**src/rtl/fifo_write_arbiter.sv**
```systemverilog
// fifo_write_arbiter
//   Round-robin arbiter sharing the single write port of the 8 x 8 FIFO
//   among NUM_REQ producers. One producer is granted at a time for a burst
//   of up to MAX_BURST beats; its beats are forwarded to the FIFO write
//   port, and the burst stalls while the FIFO is full.
//
// Ports
//   clk            write-side clock, rising edge
//   reset          asynchronous reset, active low
//   req_valid      per-producer beat valid
//   req_data       producer i beat at [i*DATA_W +: DATA_W]
//   req_ready      per-producer accept (one-hot or zero)
//   fifo_full      FIFO full flag
//   fifo_write_en  FIFO write strobe
//   fifo_data      FIFO write data (zero when not writing)
//   grant_id       current or most recently granted producer
//   busy           high while a grant is active
//
// state | meaning
// IDLE  | no grant; picks the next producer round-robin after last_ptr
// GRANT | forwarding beats of producer grant_id
module fifo_write_arbiter #(
  parameter int NUM_REQ   = 4,
  parameter int DATA_W    = 8,
  parameter int MAX_BURST = 4
) (
  input  logic                        clk,
  input  logic                        reset,
  input  logic [NUM_REQ-1:0]          req_valid,
  input  logic [NUM_REQ*DATA_W-1:0]   req_data,
  output logic [NUM_REQ-1:0]          req_ready,
  input  logic                        fifo_full,
  output logic                        fifo_write_en,
  output logic [DATA_W-1:0]           fifo_data,
  output logic [$clog2(NUM_REQ)-1:0]  grant_id,
  output logic                        busy
);

  localparam int ID_W  = $clog2(NUM_REQ);
  localparam int CNT_W = $clog2(MAX_BURST + 1);
  localparam logic [CNT_W-1:0] LAST_BEAT = CNT_W'(MAX_BURST - 1);

  typedef enum logic {IDLE, GRANT} state_t;

  state_t           state, state_nxt;
  logic [ID_W-1:0]  last_ptr;
  logic [ID_W-1:0]  win_id;
  logic             win_found;
  logic [CNT_W-1:0] beat_cnt;
  logic             transfer;
  logic             release_grant;

  // Scan from the farthest candidate back to last_ptr+1 so the nearest
  // set bit after last_ptr is the one left standing.
  always_comb begin
    win_found = 1'b0;
    win_id    = '0;
    for (int i = NUM_REQ; i >= 1; i--) begin
      if (req_valid[(int'(last_ptr) + i) % NUM_REQ]) begin
        win_found = 1'b1;
        win_id    = ID_W'((int'(last_ptr) + i) % NUM_REQ);
      end
    end
  end

  always_comb begin
    state_nxt     = state;
    req_ready     = '0;
    transfer      = 1'b0;
    release_grant = 1'b0;
    fifo_write_en = 1'b0;
    fifo_data     = '0;
    busy          = 1'b0;
    case (state)
      IDLE: begin
        if (win_found) state_nxt = GRANT;
      end
      GRANT: begin
        busy                = 1'b1;
        req_ready[grant_id] = !fifo_full;
        transfer            = req_valid[grant_id] && !fifo_full;
        fifo_write_en       = transfer;
        if (transfer) fifo_data = req_data[int'(grant_id)*DATA_W +: DATA_W];
        // A producer that drops valid gives up the rest of its burst.
        release_grant = !req_valid[grant_id] || (transfer && beat_cnt == LAST_BEAT);
        if (release_grant) state_nxt = IDLE;
      end
      default: state_nxt = IDLE;
    endcase
  end

  always_ff @(posedge clk or negedge reset) begin
    if (!reset) begin
      state    <= IDLE;
      grant_id <= '0;
      last_ptr <= ID_W'(NUM_REQ - 1);
      beat_cnt <= '0;
    end else begin
      state <= state_nxt;
      if (state == IDLE && win_found) begin
        grant_id <= win_id;
        beat_cnt <= '0;
      end
      if (release_grant) begin
        last_ptr <= grant_id;
        beat_cnt <= '0;
      end else if (transfer) begin
        beat_cnt <= beat_cnt + CNT_W'(1);
      end
    end
  end

endmodule

```
**config.mk**
```make
export PLATFORM = asap7
export DESIGN_NAME = fifo_write_arbiter
export DESIGN_NICKNAME = d
export VERILOG_FILES = /design/src/rtl/fifo_write_arbiter.sv
export SDC_FILE = /design/constraint.sdc
export NUM_CORES = 1
export LEC_CHECK = 0
export ABC_AREA = 1
export BUFFER_PORTS_ARGS = -buffer_cell BUFx4_ASAP7_75t_R
export CAP_MARGIN = 40
export CORE_MARGIN = 0.5
export CORE_UTILIZATION = 48
export CORNER = TC
export CTS_CLUSTER_SIZE = 25
export DETAILED_ROUTE_END_ITERATION = 12
export GPL_TIMING_DRIVEN = 0
export PLACE_DENSITY = 0.81
export SLEW_MARGIN = 20
export SYNTH_ARGS = -nofsm -noshare
export SYNTH_HDL_FRONTEND = slang
export SYNTH_SLANG_ARGS = --single-unit
```
**constraint.sdc**
```tcl
# times in ps, capacitances in fF
create_clock -name clk -period 330 [get_ports clk]
set_clock_uncertainty 20 [all_clocks]
set_input_delay 33 -clock clk [delete_from_list [all_inputs] [get_ports clk]]
set_output_delay 33 -clock clk [all_outputs]
set_load 5 [all_outputs]
```
Word-level counts from Yosys, hierarchy flattened
Cells that the tools add are included.

storage, ports and cells
  register bits = 8
  bits in latches = 0
  memory bits (writable) = 0
  bits in read-only memories = 0
  input port bits = 39
  output and inout port bits = 16
  logic and storage cells = 71
  memories kept = 0

operators by class
  add/sub/neg operators = 5
  multiply operators = 0
  div/mod/pow operators = 0
  order comparisons = 6
  equal/unequal tests = 1
  shift-type cells = 1
  multiplexer cells = 36
  bitwise operators = 6
  reductions and logical operators = 12

operator list
  kind                 number
  $shiftx 32x6->8      1
  $mux 1               19
  $lt 3x4->1 const B   4
  $mux 8               2
  $bmux 1 s2           5
  $mux 3               3
  $mux 2               4
  $reduce_or 2->1      4
  $add 2x1->2 const B  2
  $add 2x2->2 const B  2
  $and 1x1->1 const A  4
  $and 4x4->4          1
  $logic_and 1x1->1    4
  $mux 4               1
  $add 3x1->3 const B  1
  $eq 3x2->1 const B   1
  $lt 2x3->1 const B   1
  $reduce_bool 3->1    1
  $demux 1 s2          1
  $ge 2x1->1 const B   1
  $logic_not 1->1      2
  $pmux 1 s2           1
  $logic_or 1x1->1     1
  $not 1->1            1

Longest topological paths before layout
Gate-level depths: netlist (run 1).

  word-level depth = 14
  mapped depth = 9
  gate-level depth less buffers = 9

Worst setup path after synthesis (run 1)
OpenSTA, ideal clock, no wires.

  path kind = flip-flop to output port
  start = register state
  end = output fifo_data[0]
  data arrival time = 219.3 ps
  slack = 57.7 ps
  cell stages (with the launch flop) = 6
  buffers on the path = 1
  cell sequence = DFFASRHQNx1 NOR2x1 INVx1 AOI21x1 BUFx3 OA21x2

between the ends
  longest elaborated chain between the ends = 1

RTL lines
  what                      line  source
  start: declaration        45    state_t state, state_nxt;
  start signal: assignment  99    state <= state_nxt;
  $mux 8                    74    case (state)
  end: declaration          34    output logic [DATA_W-1:0] fifo_data,

No other way between the ends.

Final worst setup path (run 1)
  start = register grant_id[0]
  end = output fifo_data[0]

between the ends
  longest elaborated chain between the ends = 5

RTL lines
  what                                                                     line  source
  start: declaration                                                       35    output logic [$clog2(NUM_REQ)-1:0] grant_id,
  start signal: assignment                                                 101   grant_id <= win_id;
  parallel branches: the longest is 3 deep, another holds $shiftx 32x6->8  -
  $mux 8 (*)                                                               83    if (transfer) fifo_data = req_data[int'(grant_id)*DATA_W +: DATA_W];
  $mux 8 (*)                                                               74

Mark *: on every way between the ends. The select of a mux whose other input is x is not followed.

==> results by group, run 1 <==
Run status
  • Status: completed

Placement
  • Gpl congestion: 0.524
  • # port buffers: 54
  • Placed insts: 232
  • Hpwl dp: 292 um
  • Setup WS pre-CTS: 32.7 ps

Timing
  • Final Setup Violations: 0
  • Normalized max-slew margin: 0.813
  • Tmin final: 316 ps
  • Fin crit share: 0.958
  • Hold Vio Cnt, Final: 0
  • Final max-slew violation count: 0
  • Fin Setup TNS: 0 ps
  • Fmax: 3.16 GHz
  • RSZ-0062 raised after global routing: false
  • Tightest Pin Transition: 59.8 ps
  • WHS: 9.15 ps
  • Worst Slack Setup Final: 13.8 ps

Clock network
  • Clock Latency Late Sink: 37 ps
  • Clk buf depth: 2
  • CTS buffer count: 3
  • Root Driver: BUFx2
  • CTS H-tree lvls: 1
  • CTS tree: built
  • CTS Sinks: 8
  • Reg clk slew, reported paths: 14 ps

Layout
  • Area delta synth->final: 50.0%
  • Nets: 240
  • Diode count: 0
  • Share of layout cells above drive strength 1: 0.472
  • Final Non-Filler Cells: 239

Detailed routing
  • Per-cell routed wire length: 1.42 um
  • Vias: 1396
  • Final antenna-violating net count: 0
  • Starting DRT DRC Count: 24
  • DR pass1 iterations: 2
  • Routed Wire Length: 339 um
  • Via/cell ratio: 5.84
  • Drt drc: 0

Critical path
  • Critical path startpoint: grant_id[0]
  • R2R Path Start: last_ptr[0]
  • Crit-path max FO: 10
  • CP Data Required Time: 277 ps
  • WS Path Type: reg2out
  • Startpoint Class: flip-flop
  • Crit end category: output port
  • Worst EP arrival: 263 ps
  • Flop-to-flop setup slack: 44 ps

Run
  • Max cap viols: 0

Global route
  • Vias in the first global route: 1374
  • First-pass GRT wire length: 571 um
  • Global Route Usage Sum: 0.102
  • Largest net degree at the start of global routing: 11
  • Remaining global-route overflow: 0

Synthesis
  • Seq/Total Area, Yosys: 0.200
  • Cells after synthesis: 131
  • Netlist cell types: 19
  • Syn_area_per_cell: 0.116 um2
  • Synthesis warning total: 1
  • Synthesized area: 15.2 um2
  • #FFs+latches synth: 8

Floorplan
  • Die Height: 6.62 um
  • Core footprint: 30.0 um2
  • Die area: 43.8 um2
  • Std-Cell Rows: 20
  • Io pins: 55
  • Die X: 6.62 um
  • Initial Utilization: 0.505

Worst hold path
  • Hold Path Class: in2async

Power and ir drop
  • LEAKAGE: 19.0 nW
  • Worst IR drop on VDD: 9100 uV
  • Power per Cell Area: 18800 nW/um2
-- routing by layer --
| metal | vias to the layer above | share of wire | GRT usage | wire [um] |
|---|---|---|---|---|
| M1 | 568 | - | - | - |
| M2 | 716 | 0.34 | 0.225 | 114 |
| M3 | 92 | 0.48 | 0.210 | 164 |
| M4 | 20 | 0.14 | 0.0275 | 48 |
| M5 | 0 | 0.032 | 0.0333 | 11 |
| M6 | 0 | 0 | 0 | 0 |
| M7 | - | 0 | 0 | 0 |
-- final cells by class --
| cell class | instances | area (um2) |
|---|---|---|
| tie | 8 | 0.350 |
| inverter | 14 | 0.671 |
| tap | 40 | 1.17 |
| sequential | 8 | 3.03 |
| buffer | 4 | 0.525 |
| multi-input combinational | 104 | 10.9 |
| clock buffer | 3 | 0.219 |
| fill | 160 | 7.29 |
| timing repair buffer | 58 | 5.83 |
-- critical path, cell delays in order, from the launching register on --
cell         delay, ps
DFFASRHQNx1         60
BUFx6f              27
AND2x2              23
OAI21x1             16
AOI21x1             21
BUFx6f              27
OA21x2              19
BUFx4               30
-- flip-flops by register name, summed over array words and instances (netlist names) --
signal    count
grant_id      2
beat_cnt      3
state         1
last_ptr      2
-- Yosys cell counts --
library cell	count	area (um2)
OA21x2	10	1.02
NOR2x2	3	0.437
TIEHIx1	1	0.0437
INVx2	2	0.117
AO21x1	2	0.175
BUFx6f	2	0.292
NAND2x1	24	2.10
NOR2x1	14	1.22
OAI21x1	12	1.40
DFFASRHQNx1	8	3.03
BUFx3	2	0.175
INVx1	11	0.481
AND2x2	9	0.787
INVx3	1	0.0729
AO22x1	16	2.10
AOI21x1	8	0.933
XOR2x2	1	0.160
AND3x1	2	0.175
NAND2x2	3	0.437
-- where the power goes --
group | internal, mW | total (mW) | switching, mW
logic | 0.148 | 0.356 | 0.208
clock network | 0.00925 | 0.0182 | 0.00894
registers | 0.0426 | 0.0545 | 0.0118
total | 0.200 | 0.429 | 0.229
-- logic make-up after synthesis --
logic type	after synthesis	synth area share
AOI/OAI and AO/OA	48	0.371
buffers and inverters	18	0.0750
and+or+nand+nor	55	0.340
other	1	0.00288
xor gates and xnor gates	1	0.0106
DFF	8	0.200
-- cell usage in the layout (no fill, tap or decap) --
cell type,count
NAND2x2,3
BUFx2,5
NAND2x1,24
NOR2x1,14
TIEHIx1,8
INVx3,1
BUFx3,3
OA21x2,10
AOI21x1,8
AO22x1,16
OAI21x1,12
AO21x1,2
BUFx4,54
BUFx6f,3
XOR2x2,1
INVx2,2
AND3x1,2
NOR2x2,3
DFFASRHQNx1,8
AND2x2,9
INVx1,11
-- worst paths after layout --
check | cells past startpoint | end
setup / recovery | 7 | fifo_data[0]
hold / removal | 3 | grant_id[1]
setup reg to reg | 8 | beat_cnt[0]
hold reg to reg | 1 | beat_cnt[2]
max in group asynchronous | 3 | last_ptr[0]
min in group clk | 1 | beat_cnt[2]
-- what timing repair did --
item / 4_1_cts / 5_1_grt
hold buffers: 2 / 0
cloned: 0 / 0
pin swaps: 0 / 1
endpoints found under the hold margin: 8 / 0
setup endpoints to repair: 8 / 8
setup buffers: 1 / 1
gates resized for setup: 1 / 0
-- per-stage QoR --
step	total power [mW]	utilization	instance area, um2
floorplan	0.341	-	15.5
CTS	0.428	0.754	22.7
finish	0.429	0.757	22.7
global route	0.447	0.757	22.7
global placement	0.400	0.737	22.1
detailed placement	0.405	0.737	22.1
(Power assumes the default switching activity.)
==> run 2: changes to the inputs <==
--- a/config.mk
+++ b/config.mk
@@ -14,7 +14,7 @@
 export CTS_CLUSTER_SIZE = 25
 export DETAILED_ROUTE_END_ITERATION = 12
 export GPL_TIMING_DRIVEN = 0
-export PLACE_DENSITY = 0.81
+export PLACE_DENSITY = 0.78
 export SLEW_MARGIN = 20
 export SYNTH_ARGS = -nofsm -noshare
 export SYNTH_HDL_FRONTEND = slang
==> results by group, run 2 (synthesis results as in run 1) <==
Run status
  • Status: completed

Timing
  • Hold Vio Cnt, Final: 0
  • Fin crit share: 0.953
  • Tightest Pin Transition: 60.5 ps
  • Final Setup Violations: 0
  • Final max-slew violation count: 0
  • Worst Slack Setup Final: 15.4 ps
  • Tmin final: 315 ps
  • RSZ-0062 raised after global routing: false
  • Fin Setup TNS: 0 ps
  • Fmax: 3.18 GHz
  • Normalized max-slew margin: 0.811
  • WHS: 9.45 ps

Critical path
  • R2R Path End: beat_cnt[0]
  • WS Path Type: reg2out
  • Critical path startpoint: grant_id[0]
  • Critical Path Slowest Stage Cell: DFFASRHQNx1
  • Flop-to-flop setup slack: 44 ps
  • Crit-path max FO: 10
  • R2R Path Start: last_ptr[0]
  • CP Data Required Time: 277 ps
  • Worst EP arrival: 262 ps
  • Delay of the slowest critical-path stage: 60 ps
  • Crit path top cell by count: BUFx6f
  • R2R depth: 8
  • Crit end category: output port
  • Startpoint Class: flip-flop
  • CP cell instances: BUFx6f > AND2x2 > OAI21x1 > AOI21x1 > BUFx6f > OA21x2 > BUFx4

Global route
  • Remaining global-route overflow: 0
  • Vias in the first global route: 1370
  • First-pass GRT wire length: 579 um
  • Global Route Usage Sum: 0.103
  • Largest net degree at the start of global routing: 11

Power and ir drop
  • LEAKAGE: 19.1 nW
  • Power per Cell Area: 18800 nW/um2
  • Worst IR drop on VDD: 8590 uV

Layout
  • Diode count: 0
  • Max reg flops: 3
  • Nets: 241
  • Most common cell after layout, fill and taps aside: BUFx4
  • Most flops, register: beat_cnt
  • Share of layout cells above drive strength 1: 0.475
  • Largest regs: beat_cnt: 3 flops, grant_id: 2 flops, last_ptr: 2 flops
  • Most frequent cells in the layout: BUFx4 (54), NAND2x1 (24), AO22x1 (16)
  • Area delta synth->final: 50.6%

Floorplan
  • Die X: 6.62 um
  • Initial Utilization: 0.505
  • Std-Cell Rows: 20
  • Die area: 43.8 um2
  • Io pins: 55
  • Die Height: 6.62 um
  • Core footprint: 30.0 um2

Clock network
  • Reg clk slew, reported paths: 14 ps
  • CTS Sinks: 8
  • CTS buffer count: 3
  • Root Driver: BUFx2
  • Clk buf depth: 2
  • CTS H-tree lvls: 1
  • CTS tree: built
  • Clock Latency Late Sink: 37 ps

Detailed routing
  • Vias: 1359
  • Routed length on M2: 122 um
  • Final antenna-violating net count: 0
  • DR WL M4: 46 um
  • M3 wire len: 163 um
  • Routed Wire Length: 341 um
  • Drt drc: 0
  • Starting DRT DRC Count: 8
  • Per-cell routed wire length: 1.42 um
  • DR pass1 iterations: 2
  • Via/cell ratio: 5.66

Placement
  • # port buffers: 54
  • Hpwl dp: 297 um
  • Setup WS pre-CTS: 33.0 ps
  • Gpl congestion: 0.513

Worst hold path
  • Hold Path Class: in2async

Run
  • Max cap viols: 0
-- run 2: changes by cell type in the layout (fill, tap and decap cells not counted), sizes merged --
cell and change:
BUF +1
-- run 2: per-layer routing --
layer / vias to the layer above / GRT usage / share of wire
M1: 570 / - / -
M2: 687 / 0.216 / 0.36
M3: 85 / 0.225 / 0.48
M4: 17 / 0.0275 / 0.13
M5: 0 / 0.0283 / 0.026
M6: 0 / 0 / 0
M7: - / 0 / 0
-- run 2: what timing repair did --
| action | 4_1_cts | 5_1_grt |
|---|---|---|
| endpoints found under the setup margin | 8 | 8 |
| endpoints found under the hold margin | 8 | 0 |
| pin swaps | 0 | 1 |
| setup buffers | 1 | 2 |
| resized for setup | 1 | 0 |
| hold buffers | 2 | 0 |
-- run 2: area by class of cell --
cell class	count	area (um2)
inverter	14	0.671
fill	166	7.20
multi-input combinational	104	10.9
buffer	4	0.525
tap	40	1.17
timing repair buffer	59	5.92
tie	8	0.350
clock buffer	3	0.219
sequential	8	3.03
-- run 2: report_power, final --
part | internal (mW) | switching (mW) | leakage, nW | total, mW
clock network | 0.00925 | 0.00845 | 0.205 | 0.0177
registers | 0.0426 | 0.0121 | 1.32 | 0.0548
logic | 0.149 | 0.207 | 17.6 | 0.356
-- run 2: per-stage QoR --
stage	area, um2	utilization	total power [mW]	std cells
after global placement	22.1	0.737	0.400	232
after detailed placement	22.1	0.737	0.405	232
after global routing	22.8	0.760	0.447	240
after CTS	22.7	0.754	0.427	238
final	22.8	0.760	0.428	240
after floorplan	15.5	-	0.341	138
-- run 2: worst max-delay path: cells and delay by family, from the launching register on --
kind,cells,cell delay (ps)
buffers and inverters,3,82
flip-flops,1,60
AO/OA/AOI/OAI,3,56
AND/OR/NAND/NOR,1,23
-- run 2: worst max-delay path by stage --
stage                         to  slack (ps)
CTS                 fifo_data[2]           5
global route        fifo_data[1]           8
global placement    fifo_data[6]          37
finish              fifo_data[2]          15
detailed placement  fifo_data[2]          33
floorplan           fifo_data[0]          58
==> run 3: changes to the inputs <==
--- a/config.mk
+++ b/config.mk
@@ -15,6 +15,7 @@
 export DETAILED_ROUTE_END_ITERATION = 12
 export GPL_TIMING_DRIVEN = 0
 export PLACE_DENSITY = 0.78
+export REMOVE_ABC_BUFFERS = 1
 export SLEW_MARGIN = 20
 export SYNTH_ARGS = -nofsm -noshare
 export SYNTH_HDL_FRONTEND = slang
==> results by group, run 3 (synthesis results as in run 1) <==
Run status
  • Status: completed

Global route
  • Remaining global-route overflow: 0
  • Global Route Usage Sum: 0.103
  • Vias in the first global route: 1415
  • First-pass GRT wire length: 581 um
  • Largest net degree at the start of global routing: 11

Floorplan
  • Core footprint: 30.0 um2
  • Std-Cell Rows: 20
  • Die X: 6.62 um
  • Die Height: 6.62 um
  • Die area: 43.8 um2
  • Io pins: 55
  • Initial Utilization: 0.505

Timing
  • Tightest Pin Transition: 61.3 ps
  • Final Setup Violations: 0
  • Fmax: 3.14 GHz
  • Final max-slew violation count: 0
  • RSZ-0062 raised after global routing: false
  • Fin crit share: 0.964
  • Tmin final: 318 ps
  • Normalized max-slew margin: 0.808
  • Hold Vio Cnt, Final: 0
  • WHS: 9.07 ps
  • Fin Setup TNS: 0 ps

Critical path
  • Startpoint Class: flip-flop
  • R2R depth: 7
  • Crit end category: output port
  • R2R Path Start: state
  • WS Path Type: reg2out
  • Critical path startpoint: grant_id[0]
  • Crit-path max FO: 9
  • Worst EP arrival: 265 ps
  • CP Data Required Time: 277 ps

Layout
  • Most frequent cells in the layout: BUFx4 (54), NAND2x1 (24), AO22x1 (16)
  • Max reg flops: 3
  • Final core occ: 0.769
  • Area of the multi-input gates: 11.1 um2
  • Most flops, register: beat_cnt
  • Share of layout cells above drive strength 1: 0.475
  • Diode count: 0
  • Post-route cell area: 23.1 um2
  • Sequential cell area: 3.03 um2
  • Largest regs: beat_cnt: 3 flops, grant_id: 2 flops, last_ptr: 2 flops
  • Area delta synth->final: 52.3%
  • Final Non-Filler Cells: 242
  • Filler instances: 151
  • Nets: 243
  • Most common cell after layout, fill and taps aside: BUFx4

Power and ir drop
  • Sequential Power Share: 0.124
  • Switching pwr: 234 uW
  • Internal power: 208 uW
  • Clock network power share: 0.041
  • Power per Cell Area: 19100 nW/um2
  • Worst IR drop on VDD: 10600 uV
  • Logic pwr share: 0.834
  • LEAKAGE: 19.3 nW
  • Switching share of power: 0.529

Placement
  • Hpwl dp: 293 um
  • Area post-placement: 21.7 um2
  • # port buffers: 54
  • Gpl congestion: 0.513
  • Placed insts: 228

Detailed routing
  • Per-cell routed wire length: 1.48 um
  • Drt drc: 0
  • DR pass1 iterations: 2
  • Final antenna-violating net count: 0
  • Routed Wire Length: 359 um
  • Vias: 1399
  • Via/cell ratio: 5.78
  • Starting DRT DRC Count: 3

Clock network
  • CTS Sinks: 8
  • Clk buf depth: 2
  • CTS buffer count: 3
  • Root Driver: BUFx2
  • Reg clk slew, reported paths: 15 ps
  • Clock Latency Late Sink: 37 ps
  • CTS tree: built
  • Post-cts gate resize count: 0
  • CTS H-tree lvls: 1

Worst hold path
  • Hold Path Class: in2async

Run
  • Max cap viols: 0
==> run 3: changes by cell type in the layout (fill, tap and decap cells not counted) <==
cell / previous run / this run
AOI21x1: 8 / 9
BUFx6f: 3 / 4
==> run 3: path summary, 6_finish.rpt <==
path                                 to  slack (ps)
max                        fifo_data[5]          12
min                               state           9
max reg2reg                 beat_cnt[0]          40
min reg2reg                 beat_cnt[2]          35
max in group asynchronous   last_ptr[0]         251
min in group clk            beat_cnt[2]          35
==> run 3: power groups by stage <==
| stage | registers (mW) | clock network, mW | logic [mW] |
|---|---|---|---|
| global placement | 0.0742 | 0 | 0.312 |
| finish | 0.0549 | 0.0183 | 0.368 |
| CTS | 0.0587 | 0.0184 | 0.357 |
| detailed placement | 0.0746 | 0 | 0.317 |
| global route | 0.0556 | 0.0192 | 0.384 |
| floorplan | 0.0717 | 0 | 0.255 |
==> run 3: cell type report <==
class | count | area share
Clock buffer | 3 | 0.00947
Inverter | 14 | 0.0290
Tie cell | 8 | 0.0152
Sequential cell | 8 | 0.131
Timing Repair Buffer | 64 | 0.285
Tap cell | 40 | 0.0505
Multi-Input combinational cell | 105 | 0.479
==> run 3: critical path: stages, from the launching register on <==
cell	delay, ps
DFFASRHQNx1	66
BUFx6f	28
INVx1	14
NOR2x1	27
AO22x1	38
OA21x2	24
BUFx4	30
==> run 3: repair_timing <==
action,CTS,global route
cloned,0,1
endpoints found under the setup margin,11,8
pin swaps,1,0
hold buffers,2,0
setup buffers,7,1
endpoints found under the hold margin,8,0
==> run 3: per-layer routing <==
metal / up-vias / global-route usage / routed length [um]
M5: 0 / 0.0232 / 7
M6: 0 / 0 / 0
M1: 576 / - / -
M3: 89 / 0.231 / 182
M7: - / 0 / 0
M4: 22 / 0.0315 / 48
M2: 712 / 0.214 / 120
==> run 3: through the flow <==
step | total power, mW | worst slack (ps)
5_1_grt | 0.459 | 1.15
6_report | 0.441 | 11.7
3_5_place_dp | 0.391 | -7.26
2_1_floorplan | 0.327 | 16.9
3_3_place_gp | 0.386 | -3.34
4_1_cts | 0.434 | 2.45
